<file path="config.mk">
export PLATFORM = asap7
export DESIGN_NAME = writeback_stage
export DESIGN_NICKNAME = d
export VERILOG_FILES = /design/src/rtl/writeback_stage_pkg.sv /design/src/rtl/writeback_stage_load_align.sv /design/src/rtl/writeback_stage.sv
export SDC_FILE = /design/constraint.sdc
export NUM_CORES = 1
export LEC_CHECK = 0
export BUFFER_PORTS_ARGS = -buffer_cell BUFx2_ASAP7_75t_R
export CAP_MARGIN = 20
export CORE_ASPECT_RATIO = 1.2
export CORE_UTILIZATION = 57
export CORNER = BC
export CTS_BUF_LIST = BUFx8_ASAP7_75t_R
export DETAILED_ROUTE_END_ITERATION = 12
export PLACE_DENSITY = 0.84
export RECOVER_POWER = 50
export SYNTH_ARGS = -nofsm -noshare
export SYNTH_HDL_FRONTEND = slang
export SYNTH_SLANG_ARGS = --single-unit
</file>
<file path="constraint.sdc">
# times in ps, capacitances in fF
create_clock -name clk -period 270 [get_ports clk]
set_input_delay 54 -clock clk [delete_from_list [all_inputs] [get_ports clk]]
set_output_delay 54 -clock clk [all_outputs]
set_load 2 [all_outputs]
</file>
<file path="src/rtl/writeback_stage_pkg.sv">
// Shared pipeline types for the writeback stage and its load alignment helper.
package writeback_stage_pkg;

    localparam int XLEN       = 32;
    localparam int REG_ADDR_W = 5;

    // Bundle consumed by the register file and by decode forwarding.
    typedef struct packed {
        logic [REG_ADDR_W-1:0] rd_addr;
        logic [XLEN-1:0]       data;
    } writeback_signals;

    // Retiring instruction handed over by the memory stage.
    typedef struct packed {
        logic [REG_ADDR_W-1:0] rd_addr;
        logic [XLEN-1:0]       result;
        logic                  is_load;
        logic [2:0]            funct3;
        logic [1:0]            addr_lo;
    } mem_wb_signals;

    typedef enum logic [2:0] {
        LB  = 3'b000,
        LH  = 3'b001,
        LW  = 3'b010,
        LBU = 3'b100,
        LHU = 3'b101
    } load_funct3_e;

    typedef enum logic {
        IDLE      = 1'b0,
        WAIT_RESP = 1'b1
    } wb_state_e;

endpackage

</file>
<file path="src/rtl/writeback_stage_load_align.sv">
// Combinational load data alignment and extension; also flags misaligned or
// illegal-width loads. Kept standalone so the AMO path can reuse it.
module load_align
    import writeback_stage_pkg::*;
(
    input  logic [2:0]      funct3,
    input  logic [1:0]      addr_lo,
    input  logic [XLEN-1:0] rdata,
    output logic [XLEN-1:0] data,
    output logic            err
);

    logic [XLEN-1:0] shifted;
    logic [7:0]      byte_v;
    logic [15:0]     half_v;

    // Shift the addressed byte/half down to bit 0, then extend per funct3.
    always_comb begin
        shifted = rdata >> {addr_lo, 3'b000};
        byte_v  = shifted[7:0];
        half_v  = shifted[15:0];
        data    = rdata;
        err     = 1'b0;
        case (funct3)
            LB:  data = {{(XLEN-8){byte_v[7]}}, byte_v};
            LBU: data = {{(XLEN-8){1'b0}}, byte_v};
            LH: begin
                data = {{(XLEN-16){half_v[15]}}, half_v};
                err  = addr_lo[0];
            end
            LHU: begin
                data = {{(XLEN-16){1'b0}}, half_v};
                err  = addr_lo[0];
            end
            LW:  err = (addr_lo != 2'b00);
            default: err = 1'b1;
        endcase
    end

endmodule

</file>
<file path="src/rtl/writeback_stage.sv">
// Final pipeline stage: retires instructions into the register file, waiting
// for the data-memory response on loads, and counts retired instructions.
//
//   state     | meaning
//   IDLE      | ready for a new instruction; loads with same-cycle data complete here
//   WAIT_RESP | load accepted, waiting for dmem_rvalid; upstream is stalled
module writeback_stage #(
    parameter int XLEN      = 32,
    parameter int INSTRET_W = 64
) (
    input  logic                               clk,
    input  logic                               rst_n,
    input  logic                               mem_valid,
    output logic                               mem_ready,
    input  writeback_stage_pkg::mem_wb_signals mem_in,
    input  logic                               dmem_rvalid,
    input  logic [XLEN-1:0]                    dmem_rdata,
    output writeback_stage_pkg::writeback_signals wb_out,
    output logic                               load_err,
    output logic [INSTRET_W-1:0]               instret
);

    import writeback_stage_pkg::*;

    wb_state_e             state_q, state_d;
    logic [REG_ADDR_W-1:0] pend_rd_q, pend_rd_d;
    logic [2:0]            pend_funct3_q, pend_funct3_d;
    logic [1:0]            pend_addr_lo_q, pend_addr_lo_d;
    writeback_signals      wb_q, wb_d;
    logic                  load_err_q, load_err_d;
    logic [INSTRET_W-1:0]  instret_q, instret_d;

    logic                  accept;
    logic                  resp_done;
    logic [2:0]            align_funct3;
    logic [1:0]            align_addr_lo;
    logic [REG_ADDR_W-1:0] load_rd;
    logic [XLEN-1:0]       align_data;
    logic                  align_err;

    localparam logic [INSTRET_W-1:0] INSTRET_ONE = {{(INSTRET_W-1){1'b0}}, 1'b1};

    // In IDLE the load is decoded straight from mem_in; after a stall the
    // captured pending fields are used since upstream data may be stale.
    always_comb begin
        accept        = mem_valid & mem_ready;
        align_funct3  = (state_q == IDLE) ? mem_in.funct3  : pend_funct3_q;
        align_addr_lo = (state_q == IDLE) ? mem_in.addr_lo : pend_addr_lo_q;
        load_rd       = (state_q == IDLE) ? mem_in.rd_addr : pend_rd_q;
        resp_done     = (state_q == IDLE) ? (accept & mem_in.is_load & dmem_rvalid)
                                          : dmem_rvalid;
    end

    load_align u_load_align (
        .funct3  (align_funct3),
        .addr_lo (align_addr_lo),
        .rdata   (dmem_rdata),
        .data    (align_data),
        .err     (align_err)
    );

    // State register.
    always_ff @(posedge clk or negedge rst_n) begin
        if (!rst_n) state_q <= IDLE;
        else        state_q <= state_d;
    end

    // Next-state logic: only a load without same-cycle data stalls.
    always_comb begin
        state_d = state_q;
        case (state_q)
            IDLE:      if (accept && mem_in.is_load && !dmem_rvalid) state_d = WAIT_RESP;
            WAIT_RESP: if (dmem_rvalid) state_d = IDLE;
            default:   state_d = IDLE;
        endcase
    end

    // FSM outputs.
    always_comb begin
        mem_ready = (state_q == IDLE);
    end

    // Writeback, error pulse, retire counter and pending-load capture.
    always_comb begin
        pend_rd_d      = pend_rd_q;
        pend_funct3_d  = pend_funct3_q;
        pend_addr_lo_d = pend_addr_lo_q;
        wb_d.rd_addr   = '0;
        wb_d.data      = wb_q.data;
        load_err_d     = 1'b0;
        instret_d      = instret_q;

        if (state_q == IDLE && accept && mem_in.is_load && !dmem_rvalid) begin
            pend_rd_d      = mem_in.rd_addr;
            pend_funct3_d  = mem_in.funct3;
            pend_addr_lo_d = mem_in.addr_lo;
        end

        if (accept && !mem_in.is_load) begin
            wb_d.rd_addr = mem_in.rd_addr;
            wb_d.data    = mem_in.result;
            instret_d    = instret_q + INSTRET_ONE;
        end else if (resp_done) begin
            if (align_err) begin
                load_err_d = 1'b1;
            end else begin
                wb_d.rd_addr = load_rd;
                wb_d.data    = align_data;
                instret_d    = instret_q + INSTRET_ONE;
            end
        end
    end

    // Datapath registers.
    always_ff @(posedge clk or negedge rst_n) begin
        if (!rst_n) begin
            pend_rd_q      <= '0;
            pend_funct3_q  <= '0;
            pend_addr_lo_q <= '0;
            wb_q           <= '0;
            load_err_q     <= 1'b0;
            instret_q      <= '0;
        end else begin
            pend_rd_q      <= pend_rd_d;
            pend_funct3_q  <= pend_funct3_d;
            pend_addr_lo_q <= pend_addr_lo_d;
            wb_q           <= wb_d;
            load_err_q     <= load_err_d;
            instret_q      <= instret_d;
        end
    end

    assign wb_out   = wb_q;
    assign load_err = load_err_q;
    assign instret  = instret_q;

endmodule

</file>
After elaboration in Yosys (flattened, before gate mapping)
Index checks and enable logic that the tools add are counted.

word-level totals
  latch bits = 0
  logic and storage cells = 51
  memory bits (writable) = 0
  memories kept = 0
  flip-flop bits (word level) = 113
  ROM bits = 0
  output and inout port bits = 103

cells by class
  multiply operators = 0
  shift-type cells = 1
  bitwise gates (word level) = 4
  add/sub/neg operators = 1
  divide/modulo/power cells = 0
  magnitude comparators = 0
  muxes and demuxes = 18
  equality and inequality tests = 5
  reduce and logical (&&, ||, !) cells = 14

operators by type and width
  cell                     number
  $mux W64                 3
  $pmux W32 S4             1
  $mux W37                 3
  $add A64 B1 Y64 const B  1
  $shr A32 B5 Y16          1
  $eq A3 B3 Y1 const B     2
  $logic_and A1 B1 Y1      6
  $mux W1                  6
  $mux W5                  1
  $reduce_bool A2 Y1       2
  $reduce_or A2 Y1         2
  $and A1 B1 Y1            3
  $eq A3 B1 Y1 const B     1
  $eq A3 B2 Y1 const B     1
  $logic_not A3 Y1         1
  $mux W3                  1
  $pmux W1 S3              1
  $logic_not A1 Y1         2
  $mux W2                  1
  $ne A2 B1 Y1 const B     1
  $pmux W1 S2              1
  $reduce_and A2 Y1        1
  $not A1 Y1               1

Longest topological paths before layout
Gate-level depths: netlist (run 1).

  depth after elaboration = 7
  gate-level depth with buffers = 11

Cells and area by module
Synthesis (run 1) repeated with hierarchy kept, for this count alone.

second synthesis, totals
  cells, all modules = 671
  area, all modules = 96.388 sq um

modules (own cells, without submodules)
  module           cells an instance  seq. area each (sq um)  area an instance (sq um)  instances
  writeback_stage  560                42.836                  84.608                    1
  load_align       111                0.000                   11.781                    1

Worst setup path after synthesis (run 1)
No wires, ideal clock.

  path kind = register to register
  from = register state_q
  to = register instret_q[46] (netlist: instret[46])
  path slack = 5.8 ps
  data required time = 255.3 ps
  arrival time = 249.5 ps
  buffers on the path = 4
  stages on the path, launching flop included = 10
  clock period less this slack = 264.2 ps
  cells stage by stage = DFFASRHQNx1 > BUFx6f > BUFx2 > AND3x1 > BUFx2 > OA211x2 > OA31x2 > BUFx2 > AND4x1 > XNOR2x2

on the way
  word-level cells in the longest chain between the ends = 7
  elaborated cells between the ends (all ways) = 21
  those cells by class = eq/ne: 5; mux: 5; bitwise: 4; reduce/logical: 7

RTL lines
  element                                                          line                    source
  start: declaration                                               writeback_stage.sv:25   wb_state_e state_q, state_d;
  start signal: assignment                                         writeback_stage.sv:65   else state_q <= state_d;
  parallel branches: the longest is 7 deep, another holds $mux W3  n/a
  end signal: assignment                                           writeback_stage.sv:129  instret_q <= instret_d;
  end: declaration                                                 writeback_stage.sv:31   logic [INSTRET_W-1:0] instret_q, instret_d;

Parallel ways; which one is timed is not known.
A chain may end at the register's enable or synchronous reset.

Worst setup path after layout (run 1)
  from = register state_q
  to = register wb_q (netlist bit wb_out[25])

on the way
  word-level cells in the longest chain between the ends = 7
  elaborated cells between the ends (all ways) = 25
  those cells by class = eq/ne: 5; shift: 1; mux: 8; bitwise: 4; reduce/logical: 7

RTL lines
  element                                                           line                    source
  parallel branches: the longest is 7 deep, another holds $mux W37  n/a
  end signal: assignment                                            writeback_stage.sv:127  wb_q <= wb_d;
  end: declaration                                                  writeback_stage.sv:29   writeback_signals wb_q, wb_d;

Parallel ways; which one is timed is not known. The select of a mux whose other input is x is not followed.

==> results of run 1 <==
## cell families after synthesis
family	count (synthesis)	synth area share, %
and+or+nand+nor	197	18.4
AOI/OAI and AO/OA	168	21.1
xor gates and xnor gates	63	9.89
other	1	0.0428
buffers and inverters	168	8.68
DFF	113	41.9
## through the flow
step / cells / setup WS, ps / instance area [um^2] / hold slack, ps / util (%)
after CTS: 1129 / 0.529 / 127 / 16.6 / 71.6
after global routing: 1131 / 0.333 / 127 / 16.3 / 71.8
final: 1131 / 6.31 / 127 / 19.7 / 71.8
after detailed placement: 1098 / 6.00 / 123 / 49.7 / 69.2
after floorplan: 822 / 5.77 / 107 / 37.1 / -
after global placement: 1098 / 10.7 / 123 / 49.5 / 69.2
## state kept, by name, indices dropped and copies added (netlist names)
name / flops
state_q: 1
load_err: 1
instret: 64
wb_out: 37
pend_funct3_q: 3
pend_addr_lo_q: 2
pend_rd_q: 5
## cell type report
cell class / instances / share of cell area (%)
Clock buffer: 20 / 2.75
Clock inverter: 11 / 0.631
Inverter: 129 / 4.44
Multi-Input combinational cell: 429 / 39.8
Sequential cell: 113 / 33.7
Tap cell: 108 / 2.48
Tie cell: 113 / 3.89
Timing Repair Buffer: 208 / 12.3
## synthesized netlist by cell type (all sizes together) (8+ instances only)
library cell and number:
AND5 11, OR3 16, AO21 30, AO211 16, OA211 29, XNOR2 63, AND3 42, BUF 39
AND2 14, OA21 38, AO22 18, OR4 18, AO221 24, OR5 8, INV 129, NOR2 42
DFFASRHQN 113, AND4 25, OR2 11
## per-layer routing
| metal | track usage [%] | part of all wire (%) | vias to the layer above |
|---|---|---|---|
| M5 | 4.59 | 5.4 | 2 |
| M3 | 26.2 | 52 | 674 |
| M6 | 0 | 0 | 0 |
| M7 | 0 | 0 | - |
| M1 | - | - | 2971 |
| M2 | 24.4 | 29 | 4379 |
| M4 | 5.14 | 13 | 138 |
## placed cells by master (no fill, tap or decap), types with 3 or more instances in the layout
| master | Yosys | routed |
|---|---|---|
| BUFx8 | 0 | 20 |
| OR4x1 | 18 | 18 |
| AND2x2 | 13 | 13 |
| NOR3x1 | 4 | 4 |
| AND4x1 | 25 | 25 |
| AO221x1 | 24 | 24 |
| TIEHIx1 | 1 | 113 |
| OA211x2 | 29 | 29 |
| NAND2x1 | 6 | 6 |
| AND3x1 | 42 | 42 |
| BUFx2 | 33 | 186 |
| AND5x1 | 11 | 11 |
| OA21x2 | 38 | 38 |
| OR2x2 | 11 | 11 |
| XNOR2x2 | 63 | 63 |
| OR5x1 | 8 | 8 |
| NOR2x1 | 42 | 42 |
| BUFx3 | 1 | 19 |
| DFFASRHQNx1 | 113 | 113 |
| AO22x1 | 18 | 18 |
| INVx1 | 129 | 132 |
| AO21x1 | 30 | 30 |
| AO211x2 | 16 | 16 |
| OR3x1 | 16 | 16 |
| INVx4 | 0 | 3 |
| AO222x2 | 7 | 7 |
## path summary, 6_finish.rpt
check / startpoint / to / slack [ps] / depth (start not counted)
worst max register to register: state_q / wb_out[25] / 6 / 8
worst min register to register: wb_out[6] / wb_out[6] / 50 / 2
worst max-delay path: state_q / wb_out[25] / 6 / 8
worst min-delay path: mem_in[38] / pend_rd_q[0] / 20 / 2
min in group asynchronous: rst_n / instret[62] / 34 / 2
max in group asynchronous: rst_n / wb_out[17] / 138 / 2
## power by group
part           internal [mW]  leakage [nW]  switching [mW]  total (mW)
registers              0.651          13.7          0.0663       0.717
clock network          0.351          3.58           0.264       0.616
logic                  0.264          59.3           0.267       0.531
## worst max-delay path, cell delays in order (launching register included)
cell and delay (ps):
DFFASRHQNx1 45, BUFx4f 24, NAND2x1 17, OA21x2 22, AND3x1 36, OA21x2 27
OA211x2 24, BUFx6f 18, AO211x2 23
## timing repair
action / CTS / global route
resized for setup: 0 / 1
hold buffers: 0 / 0
endpoints found under the setup margin: 0 / 19
setup buffers: 0 / 1
==> out/metrics.csv, run 1 <==
metric;value;unit
TritonCTS clock tree;built;
count of cell types in the netlist;30;
number of synthesized register bits;113;
die span in y;16.7;um
M2 WL;707;um
initial core utilization;57.7;%
Placer Congestion;0.564;
routed wl M3;1260;um
IO buf count;181;
Register Area;42.8;um^2
crit path DAT;296;ps
final setup vio count;0;
unrepaired setup endpoints after global routing;false;
Area growth, synth to finish;24.4;%
pin count of the biggest net entering global routing;81;
post-synth top area cell;DFFASRHQNx1;
Post-Route Setup TNS;0;ps
Max Cap Viol;0;
Clock Latency Late Sink;48;ps
core area;177;um^2
I/O Pins;182;
WS Path Type;reg -> reg;
Post-Route WL;2410;um
gr usage total;12.3;%
Multi-input gate area;50.7;um^2
synth warn;1;
Max Clock Freq;3790;MHz
Yosys top cell area share;41.9;%
vias in the first global route;7612;
Setup Skew;3.65;ps
die area;237;um^2
Remaining Overflow, GRT;0;
Post-Syn Area;102;um^2
number of detailed-route iterations in the first pass;6;
DR WL M4;318;um
TritonCTS Sinks;113;
Main synth FF type;DFFASRHQNx1;
clk root buf;BUFx8;
first-pass GRT wire length;3700;um
syn_area_per_cell;0.144;um^2
asr flop ratio synth;100;%
WL/cell;2.13;um
Max Slew Vio Count;0;
Hold WC Path Type;in -> reg;
maximum VDD drop;0.00515;V
Slew HR;11.9;%
chip width;14.2;um
number of fill cells;917;
Cells after Synth;710;
crit share post-route;97.7;%
Required @ worst endpoint;302;ps
fin crit period;264;ps
CP startpoint kind;flop;
vias per std cell;7.22;
Iter 0 DRT Violations;385;
CTS max path bufs;2;
crit-path max FO;16;
Routed Antenna Nets;0;
Synth area leaders;DFFASRHQNx1, XNOR2x2, INVx1;
Clk pin slew, worst setup/hold paths;11;ps
n_diodes;0;
register area share after synthesis;41.9;%
P per Cell Area;14700;mW/mm^2
Worst Tran Pin Value;282;ps
drc violations;0;
nets;1090;
status;complete, no violations;
total design power;1.86;mW
layout cell share with drive strength beyond 1;40.9;%
leak pwr;76.5;nW
cts bufs inserted;17;
Final Hold Viols;0;
CP endpoint kind;flop;
DP Wirelength;1850;um
vias after detailed routing;8164;
H-tree Lvls;4;
row count;54;
Power figures use the tool's default switching activity.
==> run 2, diff against run 1 <==
ABC_AREA = 1   (was not set)
CORE_UTILIZATION = 59   (was 57)
PLACE_DENSITY = 0.85   (was 0.84)
==> run 2 against run 1 <==
Against the previous run: worst setup slack improved by 6.7 ps; clock-buffer cell count shrank 2; sequential power fell by 23%; via count increased by 19%; core utilization rose by 0.94 points; clock skew grew 4.3 ps; largest cell class unchanged; die area is 19% higher; register-to-register slack improved by 7 ps; design area is 23% higher; synthesized cell count grew 47%; wire length grew 16%.
==> out/metrics.csv, run 2 <==
metric;value;unit;change
status;complete, no violations;;
IO buf count;181;;unchanged
I/O Pins;182;;unchanged
Max Cap Viol;0;;unchanged
syn_area_per_cell;0.125;um^2;-13%
number of synthesized register bits;113;;unchanged
Remaining Overflow, GRT;0;;unchanged
maximum VDD drop;0.00478;V;-7.2%
final setup vio count;0;;unchanged
Largest register FFs;64;;unchanged
Simple-Gate Fraction of Synth Area;32.8;%;+14 points
drc violations;0;;unchanged
Max Clock Freq;3890;MHz;+2.6%
Required @ worst endpoint;304;ps;+2 ps
DR WL M4;291;um;-8.5%
most frequent cell after synthesis;NAND2x1;;
clk root buf;BUFx8;;
fin crit period;257;ps;-6.71 ps
first-pass GRT wire length;4500;um;+22%
leak pwr;83.4;nW;+9.0%
Register Area;42.8;um^2;unchanged
Main synth FF type;DFFASRHQNx1;;
asr flop ratio synth;100;%;unchanged
Worst Tran Pin Value;177;ps;-105 ps
Finished Cell Area;156;um^2;+23%
crit share post-route;95.2;%;-2.5 points
count of cell types in the netlist;28;;-6.7%
Final Hold Viols;0;;unchanged
post_cts resized;0;;unchanged
Hold-fix buffers, CTS;0;;unchanged
die span in y;18.2;um;+9.4%
largest family of logic cells by synthesized area;simple AND/OR/NAND/NOR gates;;
Multi-input gate area;76.9;um^2;+52%
unrepaired setup endpoints after global routing;false;;
Post-Route WL;2790;um;+16%
Routed Antenna Nets;0;;unchanged
chip width;15.5;um;+9.2%
post-synthesis adder-cell area fraction;0;%;unchanged
pin count of the biggest net entering global routing;47;;-42%
CP startpoint kind;flop;;
Cells after Synth;1041;;+47%
cts bufs inserted;17;;unchanged
TritonCTS clock tree;built;;
Max Slew Vio Count;0;;unchanged
TritonCTS Sinks;113;;unchanged
Place WS;10.2;ps;+4.23 ps
Setup Skew;7.96;ps;+4.30 ps
M2 WL;864;um;+22%
Synth top cells by count;NAND2x1, INVx1, NOR2x1;;
Synth area leaders;DFFASRHQNx1, NAND2x1, OAI21x1;;
register area share after synthesis;33.0;%;-8.9 points
n_diodes;0;;unchanged
Post-Route Setup TNS;0;ps;unchanged
post-synth top area cell;DFFASRHQNx1;;
routed wl M3;1510;um;+20%
Iter 0 DRT Violations;202;;-48%
Area growth, synth to finish;20.6;%;
gr usage total;12.3;%;about the same
DP Wirelength;2290;um;+24%
number of detailed-route iterations in the first pass;3;;-3
Clock Latency Late Sink;53;ps;+5 ps
vias in the first global route;9383;;+23%
Clk pin slew, worst setup/hold paths;14;ps;+3 ps
nets;1431;;+31%
CTS max path bufs;2;;unchanged
WS Path Type;reg -> reg;;
synth warn;1;;unchanged
initial core utilization;60.3;%;+2.6 points
Placer Congestion;0.579;;+2.6%
M3 Track Usage GR;27.7;%;+1.5 points
die area;283;um^2;+19%
vias per std cell;6.54;;-9.4%
post-synthesis compound-gate area fraction;18.9;%;-2.2 points
layout cell share with drive strength beyond 1;30.9;%;-9.9 points
Yosys top cell area share;33.0;%;-8.9 points
CP endpoint kind;flop;;
Setup Buffers After CTS;0;;unchanged
row count;59;;+9.3%
P per Cell Area;11500;mW/mm^2;-22%
placed cell area;152;um^2;+24%
routing usage on M4;3.93;%;-1.2 points
busiest grt layer;M3;;
Global Route M2 Usage;24.4;%;about the same
crit path DAT;291;ps;-5 ps
Slew HR;44.6;%;+33 points
most frequent cells in the layout;NAND2x1, BUFx2, INVx1, NOR2x1, OAI21x1;;
crit path setup slack, layout;13.0;ps;+6.71 ps
xor/xnor share of the synthesized area;7.67;%;-2.2 points
WL/cell;1.88;um;-12%
Post-Syn Area;130;um^2;+27%
number of fill cells;1150;;+25%
commonest non-fill, non-tap cell in the layout;NAND2x1;;
H-tree Lvls;4;;unchanged
core area;215;um^2;+21%
Hold WC Path Type;in -> async;;
vias after detailed routing;9703;;+19%
crit-path max FO;31;;+15
run 2: report_power, final:
group	total (mW)	internal (mW)	switching, mW
clock	0.638	0.335	0.303
combinational	0.598	0.245	0.353
sequential	0.555	0.518	0.0368
total	1.79	1.10	0.693
run 2: metrics by stage:
stage                     std cells  hold WS, ps  power (mW)  utilization, %
after floorplan                1153         36.9        1.00               -
after global placement         1451         38.0        1.16            70.6
after detailed placement       1451         38.7        1.16            70.6
after CTS                      1483         13.1        1.80            72.8
after global routing           1483         10.3        1.85            72.7
final                          1483         9.16        1.79            72.7
run 2: layer usage:
| layer | vias up | share of wire [%] |
|---|---|---|
| M1 | 3767 | - |
| M2 | 5198 | 31 |
| M3 | 617 | 54 |
| M4 | 119 | 10 |
| M5 | 2 | 4.4 |
| M6 | 0 | 0 |
| M7 | - | 0 |
run 2: path summary, 6_finish.rpt:
| check | start | slack (ps) | cells after the start | end |
|---|---|---|---|---|
| min in group clk | mem_in[4] | 20 | 2 | pend_funct3_q[2] |
| worst min-delay path | rst_n | 9 | 1 | wb_out[31] |
| worst min register to register | wb_out[7] | 39 | 1 | wb_out[7] |
| worst max-delay path | state_q | 13 | 11 | wb_out[17] |
| worst max register to register | state_q | 13 | 11 | wb_out[17] |
| max in group asynchronous | rst_n | 141 | 2 | load_err |
run 2: cell type report:
class / instances / area share (%)
inverters: 153 / 4.30
clock buffers: 18 / 2.01
tie cells: 113 / 3.16
multi-input cells: 737 / 49.2
well taps: 118 / 2.20
clock inverters: 14 / 0.951
repair buffers: 217 / 10.8
flip-flops and latches: 113 / 27.4
run 2: cell families after synthesis:
group / after synthesis
simple gates: 460
compound gates: 215
buf+inv: 190
flops: 113
xor+xnor: 62
other cells: 1
run 2: critical path, cell delays in order (launching register included):
cell and delay [ps]:
DFFASRHQNx1 46, BUFx3 23, NOR2x1 16, NOR2x1 18
BUFx4f 32, NOR2x1 14, NOR2x1 14, OAI21x1 15
AOI21x1 13, BUFx6f 19, OAI21x1 12, NAND2x1 9
==> run 3, diff against run 2 <==
CTS_BUF_LIST = BUFx4_ASAP7_75t_R BUFx8_ASAP7_75t_R   (was BUFx8_ASAP7_75t_R)
==> run 3 against run 2 <==
Against the previous run: core utilization about the same; sequential power about the same; design area about the same; register-to-register slack about the same; critical path depth unchanged; wire length up 0.11%; worst setup slack worse by 0.78 ps; flip-flop and latch count unchanged; clock-buffer cell count unchanged; maximum frequency down 0.30%; largest power group unchanged.
==> out/metrics.csv, run 3 (synthesis gave the netlist of run 2 again) <==
metric;value;unit;change
status;complete, no violations;;
fin crit period;258;ps;+0.778 ps
most frequent cells in the layout;NAND2x1, BUFx2, INVx1, NOR2x1, OAI21x1;;
net switching power;0.694;mW;+0.11%
IO buf count;181;;unchanged
die span in y;18.2;um;unchanged
Placer Congestion;0.579;;unchanged
Max Clock Freq;3880;MHz;-0.30%
clock network power share;35.4;%;-0.2 points
first-pass GRT wire length;4500;um;unchanged
P per Cell Area;11400;mW/mm^2;-0.28%
biggest cell delay along the critical path;46;ps;about the same
row count;59;;unchanged
Post-Route WL;2790;um;+0.11%
Slew HR;46.1;%;+1.5 points
crit share post-route;95.5;%;+0.29 points
layout cell share with drive strength beyond 1;31.0;%;+0.051 points
final std cells w/o fill;1484;;+0.067%
Max Slew Vio Count;0;;unchanged
chip width;15.5;um;unchanged
number of detailed-route iterations in the first pass;4;;+1
Setup Skew;8.41;ps;+0.454 ps
leak pwr;83.4;nW;about the same
vias after detailed routing;9749;;+0.47%
critical path depth in cells;11;;unchanged
cell-internal power;1.09;mW;-0.54%
Required @ worst endpoint;314;ps;+10 ps
cts bufs inserted;17;;unchanged
placed cell area;152;um^2;unchanged
TritonCTS clock tree;built;;
worst hold stages;2;;
CP startpoint kind;flop;;
Iter 0 DRT Violations;182;;-9.9%
crit path setup slack, layout;12.2;ps;-0.778 ps
Worst Tran Pin Value;173;ps;-4.72 ps
Hold WC Path Type;in -> reg;;
Remaining Overflow, GRT;0;;unchanged
worst hold start;mem_in[4];;
Post-Route Setup TNS;0;ps;unchanged
WL/cell;1.88;um;about the same
final setup vio count;0;;unchanged
Place WS;10.2;ps;unchanged
crit-path max FO;31;;unchanged
Setup Buffers After CTS;0;;unchanged
nets;1432;;+0.070%
CTS max path bufs;2;;unchanged
I/O Pins;182;;unchanged
crit-path cells;BUFx3 -> NOR2x1 -> NOR2x1 -> BUFx4f -> NOR2x1 -> NOR2x1 -> OAI21x1 -> AOI21x1 -> BUFx6f -> OAI21x1 -> NAND2x1;;
clk root buf;BUFx4;;
Largest register FFs;64;;unchanged
n_diodes;0;;unchanged
WP buf/inv;3;;unchanged
part of the power in combinational logic;33.5;%;about the same
Area growth, synth to finish;20.6;%;about the same
cell family with most CP delay;buffers and inverters;;
gr usage total;12.3;%;unchanged
vias per std cell;6.57;;+0.41%
vias in the first global route;9383;;unchanged
maximum VDD drop;0.00479;V;+0.18%
# placed instances;1451;;unchanged
initial core utilization;60.3;%;unchanged
Finished Cell Area;156;um^2;about the same
TritonCTS Sinks;113;;unchanged
cell mode on critical path;NOR2x1;;
reg2reg setup slack;12;ps;about the same
Clock Latency Late Sink;63;ps;+10 ps
Seq pwr share;31.1;%;about the same
CP endpoint kind;flop;;
Final Hold Viols;0;;unchanged
H-tree Lvls;4;;unchanged
r2r endpoint;wb_out[17];;
Sw Share;38.9;%;+0.15 points
drc violations;0;;unchanged
Max Cap Viol;0;;unchanged
total design power;1.79;mW;-0.29%
worst r2r src;state_q;;
Routed Antenna Nets;0;;unchanged
unrepaired setup endpoints after global routing;false;;
die area;283;um^2;unchanged
CP max stage cell;DFFASRHQNx1;;
worst r2r path cells;11;;unchanged
pin count of the biggest net entering global routing;47;;unchanged
WHS Endpoint;pend_funct3_q[2];;
core area;215;um^2;unchanged
Clk pin slew, worst setup/hold paths;15;ps;about the same
WS Path Type;reg -> reg;;
crit path DAT;301;ps;+10 ps
DP Wirelength;2290;um;unchanged
run 3: power by group through the flow:
| stage | registers, mW | clock network (mW) | logic [mW] |
|---|---|---|---|
| after global placement | 0.564 | 0 | 0.594 |
| final | 0.555 | 0.632 | 0.599 |
| after CTS | 0.555 | 0.635 | 0.602 |
| after global routing | 0.557 | 0.659 | 0.627 |
| after floorplan | 0.563 | 0 | 0.438 |
| after detailed placement | 0.565 | 0 | 0.599 |
run 3: final cells by class:
cell class                      count  area [um^2]
Clock buffer                       18         3.08
Clock inverter                     14         1.49
Fill cell                        1154         58.7
Inverter                          153         6.72
Multi-Input combinational cell    737         76.9
Sequential cell                   113         42.8
Tap cell                          118         3.44
Tie cell                          113         4.94
Timing Repair Buffer              218         17.0
run 3: metal layers:
metal	vias up	part of all wire [%]	GRT usage (%)	wire length (um)
M1	3769	-	-	-
M2	5239	31	24.4	857
M3	621	54	27.7	1510
M4	120	11	3.93	301
M5	0	4.4	4.08	123
M6	0	0	0	0
M7	-	0	0	0
run 3: worst max path at each step:
stage | start | endpoint
global route | state_q | instret[27]
CTS | state_q | wb_out[10]
detailed placement | state_q | wb_out[17]
floorplan | state_q | wb_out[16]
finish | state_q | wb_out[17]
global placement | state_q | wb_out[19]
run 3: worst register-to-register path, delay by kind of cell, from the launching register on:
kind | cells | stage delay, ps
buffers and inverters | 3 | 75
AO/OA/AOI/OAI | 3 | 47
flip-flops | 1 | 46
AND/OR/NAND/NOR | 5 | 74
run 3: per-stage QoR:
step	hold WS (ps)	util, %
after floorplan	36.9	-
after global placement	38.0	70.6
after detailed placement	38.7	70.6
after CTS	0.640	72.8
after global routing	6.03	72.7
final	9.39	72.7
run 3: repair_timing:
item / CTS / global route
resized for setup: 0 / 2
hold buffers: 0 / 1
hold endpoints to repair: 0 / 1
endpoints found under the setup margin: 0 / 23
